### src/rtl/io_pkg.sv
// Shared constants and types for the input-scan block.
package io_pkg;
    localparam int         IO_DATA_W     = 32;
    localparam logic [5:0] IO_STATUS_IDX = 6'h3F;
    localparam int         IO_NPORTS_DEF = 3;
    localparam int         IO_DB_W       = 4;

    typedef enum logic [1:0] {
        RD_NONE,
        RD_PORT,
        RD_STATUS
    } rd_sel_e;
endpackage

### src/rtl/io_port_sampler.sv
// Per-port 2-flop synchronizer, optional debounce (IO_SCAN_DEBOUNCE_EN) and latched value.
// Latency: 2 sync cycles, then latches on the cycle scan_en selects this port (DB_CNT scans with debounce).
// Backpressure: none; load is a single-cycle strobe to the parent.
module io_port_sampler
    import io_pkg::*;
#(
    parameter int DB_CNT = 4
) (
    input  logic                 io_clk,
    input  logic                 resetn,
    input  logic [IO_DATA_W-1:0] in_raw,
    input  logic                 scan_en,
    output logic [IO_DATA_W-1:0] in_reg,
    output logic                 load
);
    logic [IO_DATA_W-1:0] sync1_q, sync1_d;
    logic [IO_DATA_W-1:0] sync2_q, sync2_d;
    logic [IO_DATA_W-1:0] in_reg_q, in_reg_d;

    always_ff @(posedge io_clk or negedge resetn) begin
        if (!resetn) begin
            sync1_q  <= '0;
            sync2_q  <= '0;
            in_reg_q <= '0;
        end else begin
            sync1_q  <= sync1_d;
            sync2_q  <= sync2_d;
            in_reg_q <= in_reg_d;
        end
    end

`ifdef IO_SCAN_DEBOUNCE_EN
    localparam logic [IO_DB_W-1:0] DB_LIM = IO_DB_W'(DB_CNT);

    logic [IO_DATA_W-1:0] cand_q, cand_d;
    logic [IO_DB_W-1:0]   cnt_q, cnt_d;

    // A run of identical differing samples counts up; any other sample restarts it.
    always_comb begin
        sync1_d  = in_raw;
        sync2_d  = sync1_q;
        in_reg_d = in_reg_q;
        cand_d   = cand_q;
        cnt_d    = cnt_q;
        load     = 1'b0;
        if (scan_en) begin
            if (sync2_q == in_reg_q) begin
                cnt_d = '0;
            end else begin
                if (cnt_q != '0 && cand_q == sync2_q) begin
                    cnt_d = (cnt_q == '1) ? cnt_q : cnt_q + IO_DB_W'(1);
                end else begin
                    cand_d = sync2_q;
                    cnt_d  = IO_DB_W'(1);
                end
                if (cnt_d >= DB_LIM) begin
                    load     = 1'b1;
                    in_reg_d = sync2_q;
                    cnt_d    = '0;
                end
            end
        end
    end

    always_ff @(posedge io_clk or negedge resetn) begin
        if (!resetn) begin
            cand_q <= '0;
            cnt_q  <= '0;
        end else begin
            cand_q <= cand_d;
            cnt_q  <= cnt_d;
        end
    end
`else
    localparam int unused_db_cnt = DB_CNT;

    always_comb begin
        sync1_d  = in_raw;
        sync2_d  = sync1_q;
        load     = scan_en && (sync2_q != in_reg_q);
        in_reg_d = load ? sync2_q : in_reg_q;
    end
`endif

    assign in_reg = in_reg_q;
endmodule

### src/rtl/io_input_scan.sv
// Round-robin input scanner with pending flags, irq and a CPU read port (debounce via IO_SCAN_DEBOUNCE_EN).
// Latency: reads return on the next cycle; irq follows pending by one cycle.
// Backpressure: none; a read is accepted every cycle rd_en is high.
module io_input_scan
    import io_pkg::*;
#(
    parameter int NPORTS = IO_NPORTS_DEF,
    parameter int DB_CNT = 4
) (
    input  logic                             io_clk,
    input  logic                             resetn,
    input  logic [NPORTS-1:0][IO_DATA_W-1:0] in_port,
    input  logic                             rd_en,
    input  logic [31:0]                      addr,
    output logic [IO_DATA_W-1:0]             io_read_data,
    output logic                             rd_valid,
    output logic [NPORTS-1:0]                pending,
    output logic                             irq
);
    localparam int SW = (NPORTS > 1) ? $clog2(NPORTS) : 1;

    logic [SW-1:0]                    scan_idx_q, scan_idx_d;
    logic [NPORTS-1:0]                pending_q, pending_d;
    logic                             irq_q, irq_d;
    logic                             rd_valid_q, rd_valid_d;
    logic [IO_DATA_W-1:0]             rdata_q, rdata_d;
    logic [NPORTS-1:0][IO_DATA_W-1:0] in_reg;
    logic [NPORTS-1:0]                load;
    logic [NPORTS-1:0]                clr;
    logic [5:0]                       rd_idx;
    rd_sel_e                          rd_sel;
    logic                             unused_addr;

    assign rd_idx      = addr[7:2];
    assign unused_addr = ^{addr[31:8], addr[1:0]};

    for (genvar i = 0; i < NPORTS; i++) begin : g_port
        io_port_sampler #(.DB_CNT(DB_CNT)) u_sampler (
            .io_clk  (io_clk),
            .resetn  (resetn),
            .in_raw  (in_port[i]),
            .scan_en (scan_idx_q == SW'(i)),
            .in_reg  (in_reg[i]),
            .load    (load[i])
        );
    end

    // Read data is taken from in_reg before this edge's load, and a load beats a clear.
    always_comb begin
        scan_idx_d = (scan_idx_q == SW'(NPORTS - 1)) ? '0 : scan_idx_q + SW'(1);
        rd_sel     = RD_NONE;
        clr        = '0;
        rdata_d    = rdata_q;
        rd_valid_d = rd_en;
        if (rd_idx < 6'(NPORTS)) begin
            rd_sel = RD_PORT;
        end else if (rd_idx == IO_STATUS_IDX) begin
            rd_sel = RD_STATUS;
        end
        if (rd_en) begin
            rdata_d = '0;
            for (int i = 0; i < NPORTS; i++) begin
                if (rd_sel == RD_PORT && rd_idx == 6'(i)) begin
                    clr[i]  = 1'b1;
                    rdata_d = in_reg[i];
                end
            end
            if (rd_sel == RD_STATUS) begin
                rdata_d = IO_DATA_W'(pending_q);
            end
        end
        pending_d = (pending_q & ~clr) | load;
        irq_d     = |pending_q;
    end

    always_ff @(posedge io_clk or negedge resetn) begin
        if (!resetn) begin
            scan_idx_q <= '0;
            pending_q  <= '0;
            irq_q      <= 1'b0;
            rd_valid_q <= 1'b0;
            rdata_q    <= '0;
        end else begin
            scan_idx_q <= scan_idx_d;
            pending_q  <= pending_d;
            irq_q      <= irq_d;
            rd_valid_q <= rd_valid_d;
            rdata_q    <= rdata_d;
        end
    end

    assign io_read_data = rdata_q;
    assign rd_valid     = rd_valid_q;
    assign pending      = pending_q;
    assign irq          = irq_q;
endmodule

### config.mk
export PLATFORM = ihp-sg13g2
export DESIGN_NAME = io_input_scan
export DESIGN_NICKNAME = d
export VERILOG_FILES = /design/src/rtl/io_pkg.sv /design/src/rtl/io_port_sampler.sv /design/src/rtl/io_input_scan.sv
export SDC_FILE = /design/constraint.sdc
export NUM_CORES = 1
export LEC_CHECK = 0
export BUFFER_PORTS_ARGS = -buffer_cell sg13g2_buf_2
export CORE_UTILIZATION = 40
export CTS_CLUSTER_SIZE = 4
export DETAILED_ROUTE_END_ITERATION = 7
export SLEW_MARGIN = 20
export SYNTH_ARGS = -nofsm -noshare
export SYNTH_HDL_FRONTEND = slang
export SYNTH_SLANG_ARGS = --single-unit
export TNS_END_PERCENT = 30
### constraint.sdc
create_clock -name io_clk -period 1.1 [get_ports io_clk]
set_input_delay 0.11 -clock io_clk [delete_from_list [all_inputs] [get_ports io_clk]]
set_output_delay 0.11 -clock io_clk [all_outputs]
set_load 0.01 [all_outputs]
# Word-level counts from Yosys, hierarchy flattened

Cells that the tools add are included.

Output and inout bits: 37
Register bits after elaboration: 327
Logic and storage cells: 49

Equal/unequal tests: 10
Order comparisons: 1
Add/sub/neg operators: 1
Multiplexer cells: 11
Bitwise operators: 3
Reduce and logical (&&, ||, !) cells: 9

Operators by type and width:

| cell                  | number |
|---|---|
| $mux W32              | 4 |
| $ne A32 B32 Y1        | 3 |
| $eq A6 B1 Y1 const B  | 1 |
| $eq A6 B2 Y1 const B  | 1 |
| $eq A6 B6 Y1 const B  | 1 |
| $logic_and A1 B1 Y1   | 6 |
| $logic_not A6 Y1      | 1 |
| $lt A6 B2 Y1 const B  | 1 |
| $mux W2               | 3 |
| $eq A2 B1 Y1 const B  | 2 |
| $eq A2 B2 Y1 const B  | 2 |
| $and A3 B3 Y3         | 1 |
| $mux W1               | 3 |
| $mux W3               | 1 |
| $not A3 Y3            | 1 |
| $or A3 B3 Y3          | 1 |
| $reduce_or A3 Y1      | 1 |
| $add A2 B1 Y2 const B | 1 |
| $logic_not A2 Y1      | 1 |

# Depth between registers and ports, before layout

Gate-level depths: netlist of run 1.

Depth after elaboration: 10
Mapped depth: 8
Mapped depth without buffers: 5

# By module

Synthesis of run 1 repeated with hierarchy kept, for this count alone.

Cell total of the unflattened synthesis: 739
Area, all modules: 21826.6 µm²

By module, submodules not included:

| module          | cells an instance | area each (µm²) | times used |
|---|---|---|---|
| io_port_sampler | 176               | 6036.5          | 3 |
| io_input_scan   | 211               | 3717.1          | 1 |

# Least setup slack after synthesis of run 1

OpenSTA, ideal clock, no wires.

Path type: reg2reg
Start: reg g_port[0].u_sampler.in_reg_q[12]
End: reg g_port[0].u_sampler.in_reg_q[2]
Data required time: 978 ps
Path slack: -80 ps
Arrival: 1058 ps
Library setup time: 122 ps
Stages on the path, launching flop included: 8
Cell sequence: dfrbpq_1 xor2_1 nor4_1 nand4_1 o21ai_1 buf_8 buf_16 mux2_1

Longest elaborated chain between the ends: 2

Ends and longest elaborated chain:

| what                     | RTL line              | source |
|---|---|---|
| start: declaration       | io_port_sampler.sv:18 | `logic [IO_DATA_W-1:0] in_reg_q, in_reg_d;` |
| start signal: assignment | io_port_sampler.sv:28 | `in_reg_q <= in_reg_d;` |
| $ne A32 B32 Y1           | io_port_sampler.sv:80 | `load = scan_en && (sync2_q != in_reg_q);` |
| $logic_and A1 B1 Y1      | io_port_sampler.sv:80 |  |

No other way between the ends.
A chain may end at the register's enable or synchronous reset.

# Worst setup path after layout of run 1

Start: reg g_port[0].u_sampler.in_reg_q[5]
End: reg g_port[0].u_sampler.in_reg_q[1]

The elaborated chain is that of the path after synthesis.

==> results of run 1 <==
## cell usage in the layout (no fill, tap or decap), drive strengths merged
| master | instances |
|---|---|
| inv | 21 |
| dlygate4sd3 | 98 |
| and3 | 1 |
| xor2 | 32 |
| nor2 | 20 |
| mux2 | 112 |
| a22oi | 29 |
| a21o | 1 |
| nor4 | 13 |
| nand2 | 18 |
| nor2b | 1 |
| xnor2 | 64 |
| dfrbpq | 327 |
| buf | 588 |
| or3 | 1 |
| nand2b | 3 |
| and4 | 1 |
| a21oi | 21 |
| nand4 | 21 |
| and2 | 3 |
| a221oi | 16 |
| o21ai | 5 |
## final cells by class
type,count,area (um^2)
Sequential cell,327,16060
Multi-Input combinational cell,362,5111
Timing Repair Buffer,562,5929
Inverter,20,108.9
Fill cell,2355,21060
Clock inverter,1,5.443
Clock buffer,124,5184
## per-stage QoR
| step | utilization | power, W | area (um^2) | instances |
|---|---|---|---|---|
| floorplan | - | 0.01698 | 21640 | 739 |
| global placement | 0.4733 | 0.01777 | 25300 | 1167 |
| detailed placement | 0.4735 | 0.01779 | 25310 | 1168 |
| CTS | 0.6047 | 0.03796 | 32330 | 1393 |
| global route | 0.6060 | 0.03872 | 32400 | 1396 |
| finish | 0.6060 | 0.03787 | 32400 | 1396 |
## cells by family (layout without fill, tap and decap cells)
family                    Yosys count  after routing  share of synthesized area
and+or+nand+nor                    82             82                    0.03514
AOI/OAI and AO/OA                  72             72                    0.03677
muxes                             112            112                    0.09418
DFF                               327            327                     0.7405
xor gates and xnor gates           96             96                    0.06441
buffers and inverters              50            707                    0.02902
## power groups by stage
stage	Clock, W	Sequential (W)	Combinational (W)
2_1_floorplan	0	0.0166	0.000371
6_report	0.0199	0.0166	0.00140
3_3_place_gp	0	0.0166	0.00114
4_1_cts	0.0200	0.0166	0.00140
3_5_place_dp	0	0.0166	0.00115
5_1_grt	0.0206	0.0166	0.00152
## worst max-delay path, cell delays in order, from the launching register on
cell and delay [ps]:
dfrbpq_1 190, xor2_1 140, nor4_2 170, nand4_1 150, o21ai_1 210, buf_2 180, buf_8 110, mux2_2 170
## worst paths after layout
kind                                                   end  depth (start not counted)  slack (ps)                             from
max                          g_port[0].u_sampler.in_reg[1]                          7        -340    g_port[0].u_sampler.in_reg[5]
min                                             pending[1]                          5         100                          addr[3]
max reg2reg                  g_port[0].u_sampler.in_reg[1]                          7        -340    g_port[0].u_sampler.in_reg[5]
min reg2reg                g_port[0].u_sampler.sync2_q[22]                          0         190  g_port[0].u_sampler.sync1_q[22]
max in group asynchronous  g_port[0].u_sampler.sync1_q[20]                          6         210                           resetn
min in group asynchronous  g_port[0].u_sampler.sync2_q[13]                          2         340                           resetn
## metal layers
metal / GRT usage / up-vias / part of all wire
Metal5: 0 / - / 0.0012
Metal2: 0.2022 / 3681 / 0.57
Metal1: - / 4159 / -
Metal3: 0.1209 / 69 / 0.42
Metal4: 0 / 2 / 0.013
## repair_timing
action | in CTS | in global routing
hold buffers | 98 | 0
setup buffers | 4 | 3
gates resized for setup | 33 | 11
gates cloned | 0 | 0
endpoints found under the setup margin | 99 | 99
pin swaps | 16 | 8
endpoints found under the hold margin | 101 | 0
==> results.yml, run 1 <==
drt:
  wl_per_cell_um: 31.08
  vias: 7911
  drt_iter0_markers: 321
  wl_metal2_um: 24590
  routed_wl_um: 43390
  antenna_left: 0
  metal3WireLength_um: 18170
  drc: 0
  routed-wl-metal4_um: 580
  vias_per_cell: 5.667
  first_pass_iters: 5
logic_synthesis:
  synth_most_common_cell: "dfrbpq_1"
  ys_ff_latch: 327
  yosysTopAreaCellShare: 0.7405
  netlist_top_cells_count: "dfrbpq_1 (327), mux2_1 (109), xnor2_1 (64), xor2_1 (32), a22oi_1 (29)"
  synth_area_leaders: "dfrbpq_1 (74%), mux2_1 (9.1%), xnor2_1 (4.3%)"
  yosysSeqAreaShare: 0.7405
  ys.flop_type: "dfrbpq_1"
  synth_fp_nets: 870
  synth.avg_cell_area_um2: 29.28
  synth_cell_types: 27
  synth_top_area_cell: "dfrbpq_1"
  syn-instance-count: 739
  synthesis.area_mm2: 0.02163
  yosysWarnings: 1
sta:
  finalCriticalPeriod_ps: 1442
  fmax_mhz: 693.4
  finalCritPeriodShare: 1.311
  hold_violations: 0
  fin_tns_setup_ps: -20990
  fin_ws_ps: -342.1
  slew_headroom: 0.8670
  grt_setup_unrepaired: "yes"
  drv_fanout: 1
  clock_skew_ps: 14.40
  setup_viol: 99
  timing.hold.ws_ps: 99.77
  tightest_slew_ps: 333.6
  finalMaxSlewViolations: 0
floorplanning:
  taps: 0
  start_util: 0.4047
  core_mm2: 0.05346
  die_w_um: 267.6
  die_height_um: 267.6
  die_area_mm2: 0.07159
  top_level_ports: 168
  num_rows: 61
clock_tree:
  cts_inserted_buffers: 99
  h-tree-depth: 4
  tritoncts: "built"
  cts_sinks: 327
  clockRootBuffer: "buf_8"
  worstSkewPairLatency_ps: 410
  clk_pin_slew_worst_paths_ps: 20
  max-clock-path-buffers: 3
cells_and_area:
  antennaDiodeCount: 0
  nNetsFinal: 1503
  drive_gt1_frac: 0.2679
  area_delta_synth_final_pct: 49.75
power:
  pwr-share-clk: 0.525
  switching_share: 0.1543
  power_leakage_nw: 1689
  p_int_w: 0.03202
  power_frac_comb: 0.037
  ir_drop_mv: 17.41
  p_switching_w: 0.005844
  powerDensity_mw_per_mm2: 1169
  seqPwrFrac: 0.438
worst_setup_path:
  critPathLaunchType: "flip-flop"
  crit_required_ps: 1380
  crit_type: "flip-flop to flip-flop"
  end_kind: "flip-flop"
  worst-endpoint-arrival_ps: 1720
  path_max_fanout: 6
placement:
  numPortBuffers: 141
  hpwl_um: 30770
  gp_congestion: 0.5120
  place_ws_ps: -407.8
global_route:
  groute.usage.overall: 0.07869
  antenna_found_initial: 0
  globalRouteOverflowTotal: 0
  grt_pass1_vias: 8710
  grt_pass1_wl_um: 64500
  grt_max_degree: 17
run_status:
  violations: "max-fanout violations, negative setup slack"
  status: "finished with violations"
worst_hold_path:
  hold_class: "primary input to flip-flop"
job:
  maxCapViolCount: 0
Note: power is estimated with default switching activity, not from simulation.
==> run 2: changes to the inputs <==
--- a/config.mk
+++ b/config.mk
@@ -5,7 +5,7 @@
 export SDC_FILE = /design/constraint.sdc
 export NUM_CORES = 1
 export LEC_CHECK = 0
-export BUFFER_PORTS_ARGS = -buffer_cell sg13g2_buf_2
+export BUFFER_PORTS_ARGS = -buffer_cell sg13g2_buf_1
 export CORE_UTILIZATION = 40
 export CTS_CLUSTER_SIZE = 4
 export DETAILED_ROUTE_END_ITERATION = 7
==> constraint.sdc (replaced) <==
create_clock -name io_clk -period 1.4 [get_ports io_clk]
set_input_delay 0.14 -clock io_clk [delete_from_list [all_inputs] [get_ports io_clk]]
set_output_delay 0.14 -clock io_clk [all_outputs]
set_load 0.01 [all_outputs]
==> run 2 against run 1 <==
The run ends with max-fanout violations unresolved. Final cell count decreased by 12%. Sequential cell count unchanged. Global-route usage decreased by 0.31 points. Highest routed layer is now Metal4. Cell area decreased by 5.5%. Non-clock buffer count decreased by 156. Fmax increased by 4.3%. Worst hold slack improved by 58 ps. Critical path depth unchanged. Largest cell class unchanged. Die area unchanged.
==> results.yml, run 2 (synthesized netlist as in run 1, its figures left out) <==
clock_tree:
  max-clock-path-buffers: 3
  tritoncts: "built"
  clockRootBuffer: "buf_8"
  h-tree-depth: 4
  clk_pin_slew_worst_paths_ps: 20
  cts_inserted_buffers: 99
  worstSkewPairLatency_ps: 400
  cts_sinks: 327
worst_setup_path:
  timing.critical_path.cells: "xor2_1 -> nor4_2 -> nand4_1 -> o21ai_1 -> buf_4 -> buf_8 -> mux2_2"
  crit_family: "simple AND/OR/NAND/NOR gates"
  end_kind: "flip-flop"
  path_max_fanout: 8
  path_buf_inv: 2
  crit_required_ps: 1680
  cpPeakStageDelay_ps: 200
  slowest_stage: "nand4_1"
  crit_type: "flip-flop to flip-flop"
  critPathLaunchType: "flip-flop"
  worst-endpoint-arrival_ps: 1670
drt:
  routed_wl_um: 41240
  wl_per_cell_um: 33.55
  routed-wl-metal4_um: 1019
  drt_iter0_markers: 310
  wl_metal2_um: 22460
  first_pass_iters: 4
  metal3WireLength_um: 17760
  drc: 0
  vias: 7304
  vias_per_cell: 5.943
  antenna_left: 0
global_route:
  grt_max_degree: 17
  globalRouteOverflowTotal: 0
  grt_pass1_wl_um: 61520
  grt_pass1_vias: 8095
  groute.usage.overall: 0.07561
  antenna_found_initial: 0
placement:
  place_ws_ps: -39.09
  hpwl_um: 29620
  gp_congestion: 0.5247
  numPortBuffers: 141
sta:
  finalCriticalPeriod_ps: 1382
  finalCritPeriodShare: 0.9873
  fin_ws_ps: 17.74
  hold_violations: 0
  tightest_slew_ps: 299.6
  finalMaxSlewViolations: 0
  grt_setup_unrepaired: "yes"
  clock_skew_ps: 11.79
  slew_headroom: 0.8805
  drv_fanout: 1
  fin_tns_setup_ps: 0
  fmax_mhz: 723.5
  setup_viol: 0
cells_and_area:
  area_delta_synth_final_pct: 41.46
  antennaDiodeCount: 0
  multi_input_area_mm2: 0.005129
  fill_cells: 2477
  layout_commonest_cell: "dfrbpq_1"
  nNetsFinal: 1347
  final_cell_mix: "dfrbpq_1 (318), buf_1 (263), buf_16 (113), mux2_1 (109), dlygate4sd3_1 (97)"
  seq_area_mm2: 0.01604
  drive_gt1_frac: 0.1513
floorplanning:
  die_area_mm2: 0.07159
  die_height_um: 267.6
  top_level_ports: 168
  num_rows: 61
  start_util: 0.4047
  core_mm2: 0.05346
  die_w_um: 267.6
  taps: 0
run_status:
  violations: "max-fanout violations"
  status: "finished with violations"
power:
  powerDensity_mw_per_mm2: 961.6
  ir_drop_mv: 22.26
  power.total_w: 0.02943
  power_leakage_nw: 1766
job:
  maxCapViolCount: 0
worst_hold_path:
  hold_class: "primary input to asynchronous set/reset pin"
## run 2: changes by cell type in the layout (fill, tap and decap cells not counted), sizes merged
cell,delta
dlygate4sd3,-1
buf,-166
## run 2: where the power goes
part           internal [W]  switching [W]
sequential           0.0128       0.000192
combinational      0.000481       0.000422
clock                0.0116        0.00389
## run 2: per-layer routing
metal,up-vias,part of all wire,global-route usage
Metal5,-,0,0
Metal2,3362,0.54,0.1905
Metal3,100,0.43,0.1187
Metal1,3842,-,-
Metal4,0,0.025,0.0005986
## run 2: worst paths after layout
path,start,end,slack [ps],cells after the start
max in group asynchronous,resetn,g_port[2].u_sampler.in_reg[10],860,4
worst min-delay path,resetn,g_port[2].u_sampler.in_reg[9],160,3
worst min register to register,g_port[2].u_sampler.sync1_q[14],g_port[2].u_sampler.sync2_q[14],190,0
worst max-delay path,g_port[0].u_sampler.in_reg[1],g_port[0].u_sampler.in_reg[1],20,7
worst max register to register,g_port[0].u_sampler.in_reg[1],g_port[0].u_sampler.in_reg[1],20,7
min in group io_clk,addr[7],pending[1],160,5
## run 2: what timing repair did
action | in CTS | in global routing
setup buffers | 0 | 5
gates resized for setup | 13 | 23
hold endpoints to repair | 97 | 0
hold buffers | 97 | 0
pin swaps | 9 | 7
endpoints found under the setup margin | 58 | 97
## run 2: metrics by stage
stage	hold WS (ps)	area, um^2	util	cells
after global placement	184.8	23650	0.4425	1015
after global routing	134.1	30610	0.5725	1229
after floorplan	172.2	21630	-	739
after detailed placement	184.2	23650	0.4425	1015
final	157.4	30610	0.5725	1229
after CTS	121.2	30450	0.5696	1224
## run 2: worst register-to-register path: stages (launching register included)
cell and delay, ps:
dfrbpq_1 180, xor2_1 110, nor4_2 180, nand4_1 200, o21ai_1 160, buf_4 160, buf_8 100, mux2_2 170
## run 2: layout make-up
| type | count | area share |
|---|---|---|
| Inverter | 20 | 0.003557 |
| Timing Repair Buffer | 406 | 0.1380 |
| Sequential cell | 327 | 0.5240 |
| Clock buffer | 113 | 0.1668 |
| Clock inverter | 1 | 0.0001779 |
| Multi-Input combinational cell | 362 | 0.1676 |
==> run 3: changes to the inputs <==
--- a/config.mk
+++ b/config.mk
@@ -9,6 +9,8 @@
 export CORE_UTILIZATION = 40
 export CTS_CLUSTER_SIZE = 4
 export DETAILED_ROUTE_END_ITERATION = 7
+export GPL_TIMING_DRIVEN = 0
+export RECOVER_POWER = 25
 export SLEW_MARGIN = 20
 export SYNTH_ARGS = -nofsm -noshare
 export SYNTH_HDL_FRONTEND = slang
==> run 3 against run 2 <==
The run ends with max-fanout violations, negative setup slack unresolved. Critical path type unchanged. Final cell count down 3.8%. Clock power about the same. Critical endpoint is now g_port[0].u_sampler.in_reg[10]. Total power about the same. Combinational power down 5.4%.
==> results.yml, run 3 (synthesized netlist as in run 1, its figures left out) <==
drt:
  antenna_left: 0
  wl_per_cell_um: 36.50
  drt_iter0_markers: 376
  vias_per_cell: 6.226
  routed_wl_um: 43140
  vias: 7359
  drc: 0
  first_pass_iters: 5
placement:
  hpwl_um: 31120
  numPortBuffers: 141
  dp.cells: 963
  gp_congestion: 0.5234
cells_and_area:
  fin_cells: 1182
  final_cell_mix: "dfrbpq_1 (313), buf_1 (228), buf_16 (118), mux2_1 (109), dlygate4sd3_1 (97)"
  nNetsFinal: 1300
  drive_gt1_frac: 0.1472
  antennaDiodeCount: 0
  area_delta_synth_final_pct: 40.26
  layout_commonest_cell: "dfrbpq_1"
  fill_cells: 2491
  final_util: 0.5677
floorplanning:
  start_util: 0.4047
  top_level_ports: 168
  die_w_um: 267.6
  die_area_mm2: 0.07159
  taps: 0
  num_rows: 61
  core_mm2: 0.05346
  die_height_um: 267.6
sta:
  timing.hold.ws_ps: 138.6
  clock_skew_ps: 6.468
  grt_setup_unrepaired: "yes"
  finalCriticalPeriod_ps: 1554
  hold_violations: 0
  fmax_mhz: 643.5
  tightest_slew_ps: 310.5
  finalCritPeriodShare: 1.110
  setup_viol: 74
  slew_headroom: 0.8762
  drv_fanout: 1
  fin_ws_ps: -154.0
  finalMaxSlewViolations: 0
worst_setup_path:
  worst-endpoint-arrival_ps: 1830
  timing.critical_path.cells: "xor2_1 -> nor4_2 -> nand4_1 -> o21ai_1 -> buf_8 -> buf_16 -> buf_16 -> mux2_1"
  critPathLaunchType: "flip-flop"
  worstReg2RegStart: "g_port[0].u_sampler.in_reg[19]"
  cp_common_cell: "buf_16"
  crit_type: "flip-flop to flip-flop"
  r2r_cells: 8
  end_kind: "flip-flop"
  rr_endpoint: "g_port[0].u_sampler.in_reg[10]"
  slowest_stage: "nor4_2"
  path_max_fanout: 8
  cpPeakStageDelay_ps: 240
  rrSetupSlack_ps: -150
  crit_required_ps: 1670
clock_tree:
  worstSkewPairLatency_ps: 400
  clockRootBuffer: "buf_8"
  clk_pin_slew_worst_paths_ps: 20
  cts_inserted_buffers: 99
  h-tree-depth: 4
  tritoncts: "built"
  max-clock-path-buffers: 3
  cts_sinks: 327
global_route:
  grt_max_degree: 17
  grt_util_metal3: 0.1241
  groute.usage.overall: 0.07923
  grt_pass1_vias: 8116
  antenna_found_initial: 0
  use_metal4: 0
  globalRouteOverflowTotal: 0
  grt_pass1_wl_um: 63980
  grt_busiest_layer: "Metal2"
  gr-usage-metal2: 0.2006
power:
  power_leakage_nw: 1778
  ir_drop_mv: 10.99
  powerDensity_mw_per_mm2: 969.3
worst_hold_path:
  min_from: "addr[3]"
  worstHoldEndpoint: "pending[1]"
  whs_path_depth: 5
  hold_class: "primary input to flip-flop"
job:
  maxCapViolCount: 0
run_status:
  status: "finished with violations"
  violations: "max-fanout violations, negative setup slack"
## run 3: cell types whose count changed in the layout (fill, tap and decap cells not counted)
cell | before | now
buf_1 | 263 | 228
buf_2 | 21 | 7
buf_16 | 113 | 118
dfrbpq_1 | 318 | 313
dfrbpq_2 | 9 | 14
buf_8 | 17 | 14
nor4_1 | 0 | 3
nor4_2 | 13 | 10
a21oi_1 | 19 | 21
a21oi_2 | 2 | 0
## run 3: metrics by stage
stage	setup TNS (ps)	power [W]	setup WS, ps	area [um^2]
after CTS	-1344	0.02949	-52.46	30310
after global placement	-2104190	0.01409	-6553	22660
after detailed placement	-28610	0.01378	-466.7	23260
after global routing	-11890	0.03003	-270.8	30350
after floorplan	0	0.01334	220.2	21630
final	-5310	0.02941	-154.0	30350
## run 3: timing repair
item	in CTS	in global routing
pin swaps	13	8
setup endpoints to repair	81	82
gates resized for setup	46	5
endpoints found under the hold margin	97	0
hold buffers	97	0
setup buffers	7	1
## run 3: final cells by class
class                           count  area [um^2]  share of cell area
Sequential cell                   327        16040              0.5287
Clock buffer                      113         5104              0.1682
Multi-Input combinational cell    362         5086              0.1676
Timing Repair Buffer              329         3478              0.1146
Buffer                             30        518.9             0.01710
Inverter                           20        108.9            0.003587
Clock inverter                      1        5.443           0.0001794
## run 3: worst max-delay path by stage
stage / from / to / depth (start not counted)
3_5_place_dp: g_port[0].u_sampler.in_reg[28] / g_port[0].u_sampler.in_reg[26] / 8
5_1_grt: g_port[0].u_sampler.in_reg[19] / g_port[0].u_sampler.in_reg[10] / 8
6_report: g_port[0].u_sampler.in_reg[19] / g_port[0].u_sampler.in_reg[10] / 8
2_1_floorplan: g_port[0].u_sampler.in_reg[12] / g_port[0].u_sampler.in_reg[2] / 7
3_3_place_gp: resetn / g_port[1].u_sampler.sync1_q[14] / 1
4_1_cts: g_port[0].u_sampler.in_reg[14] / g_port[0].u_sampler.in_reg[10] / 8
## run 3: routing by layer
layer	wire length, um	part of all wire
Metal5	0	0
Metal2	23360	0.54
Metal3	18950	0.44
Metal4	834	0.019
## run 3: worst max-delay path: cells and delay by family, from the launching register on
family          cells  cell delay (ps)
simple gates        2              440
buf+inv             3              300
compound gates      1              230
flops               1              180
mux                 1              160
xor+xnor            1              120
## run 3: where the power goes
part,switching [W],internal [W],total (W)
logic,0.000404,0.000450,0.000854
clock network,0.00390,0.0116,0.0155
registers,0.000217,0.0128,0.0131
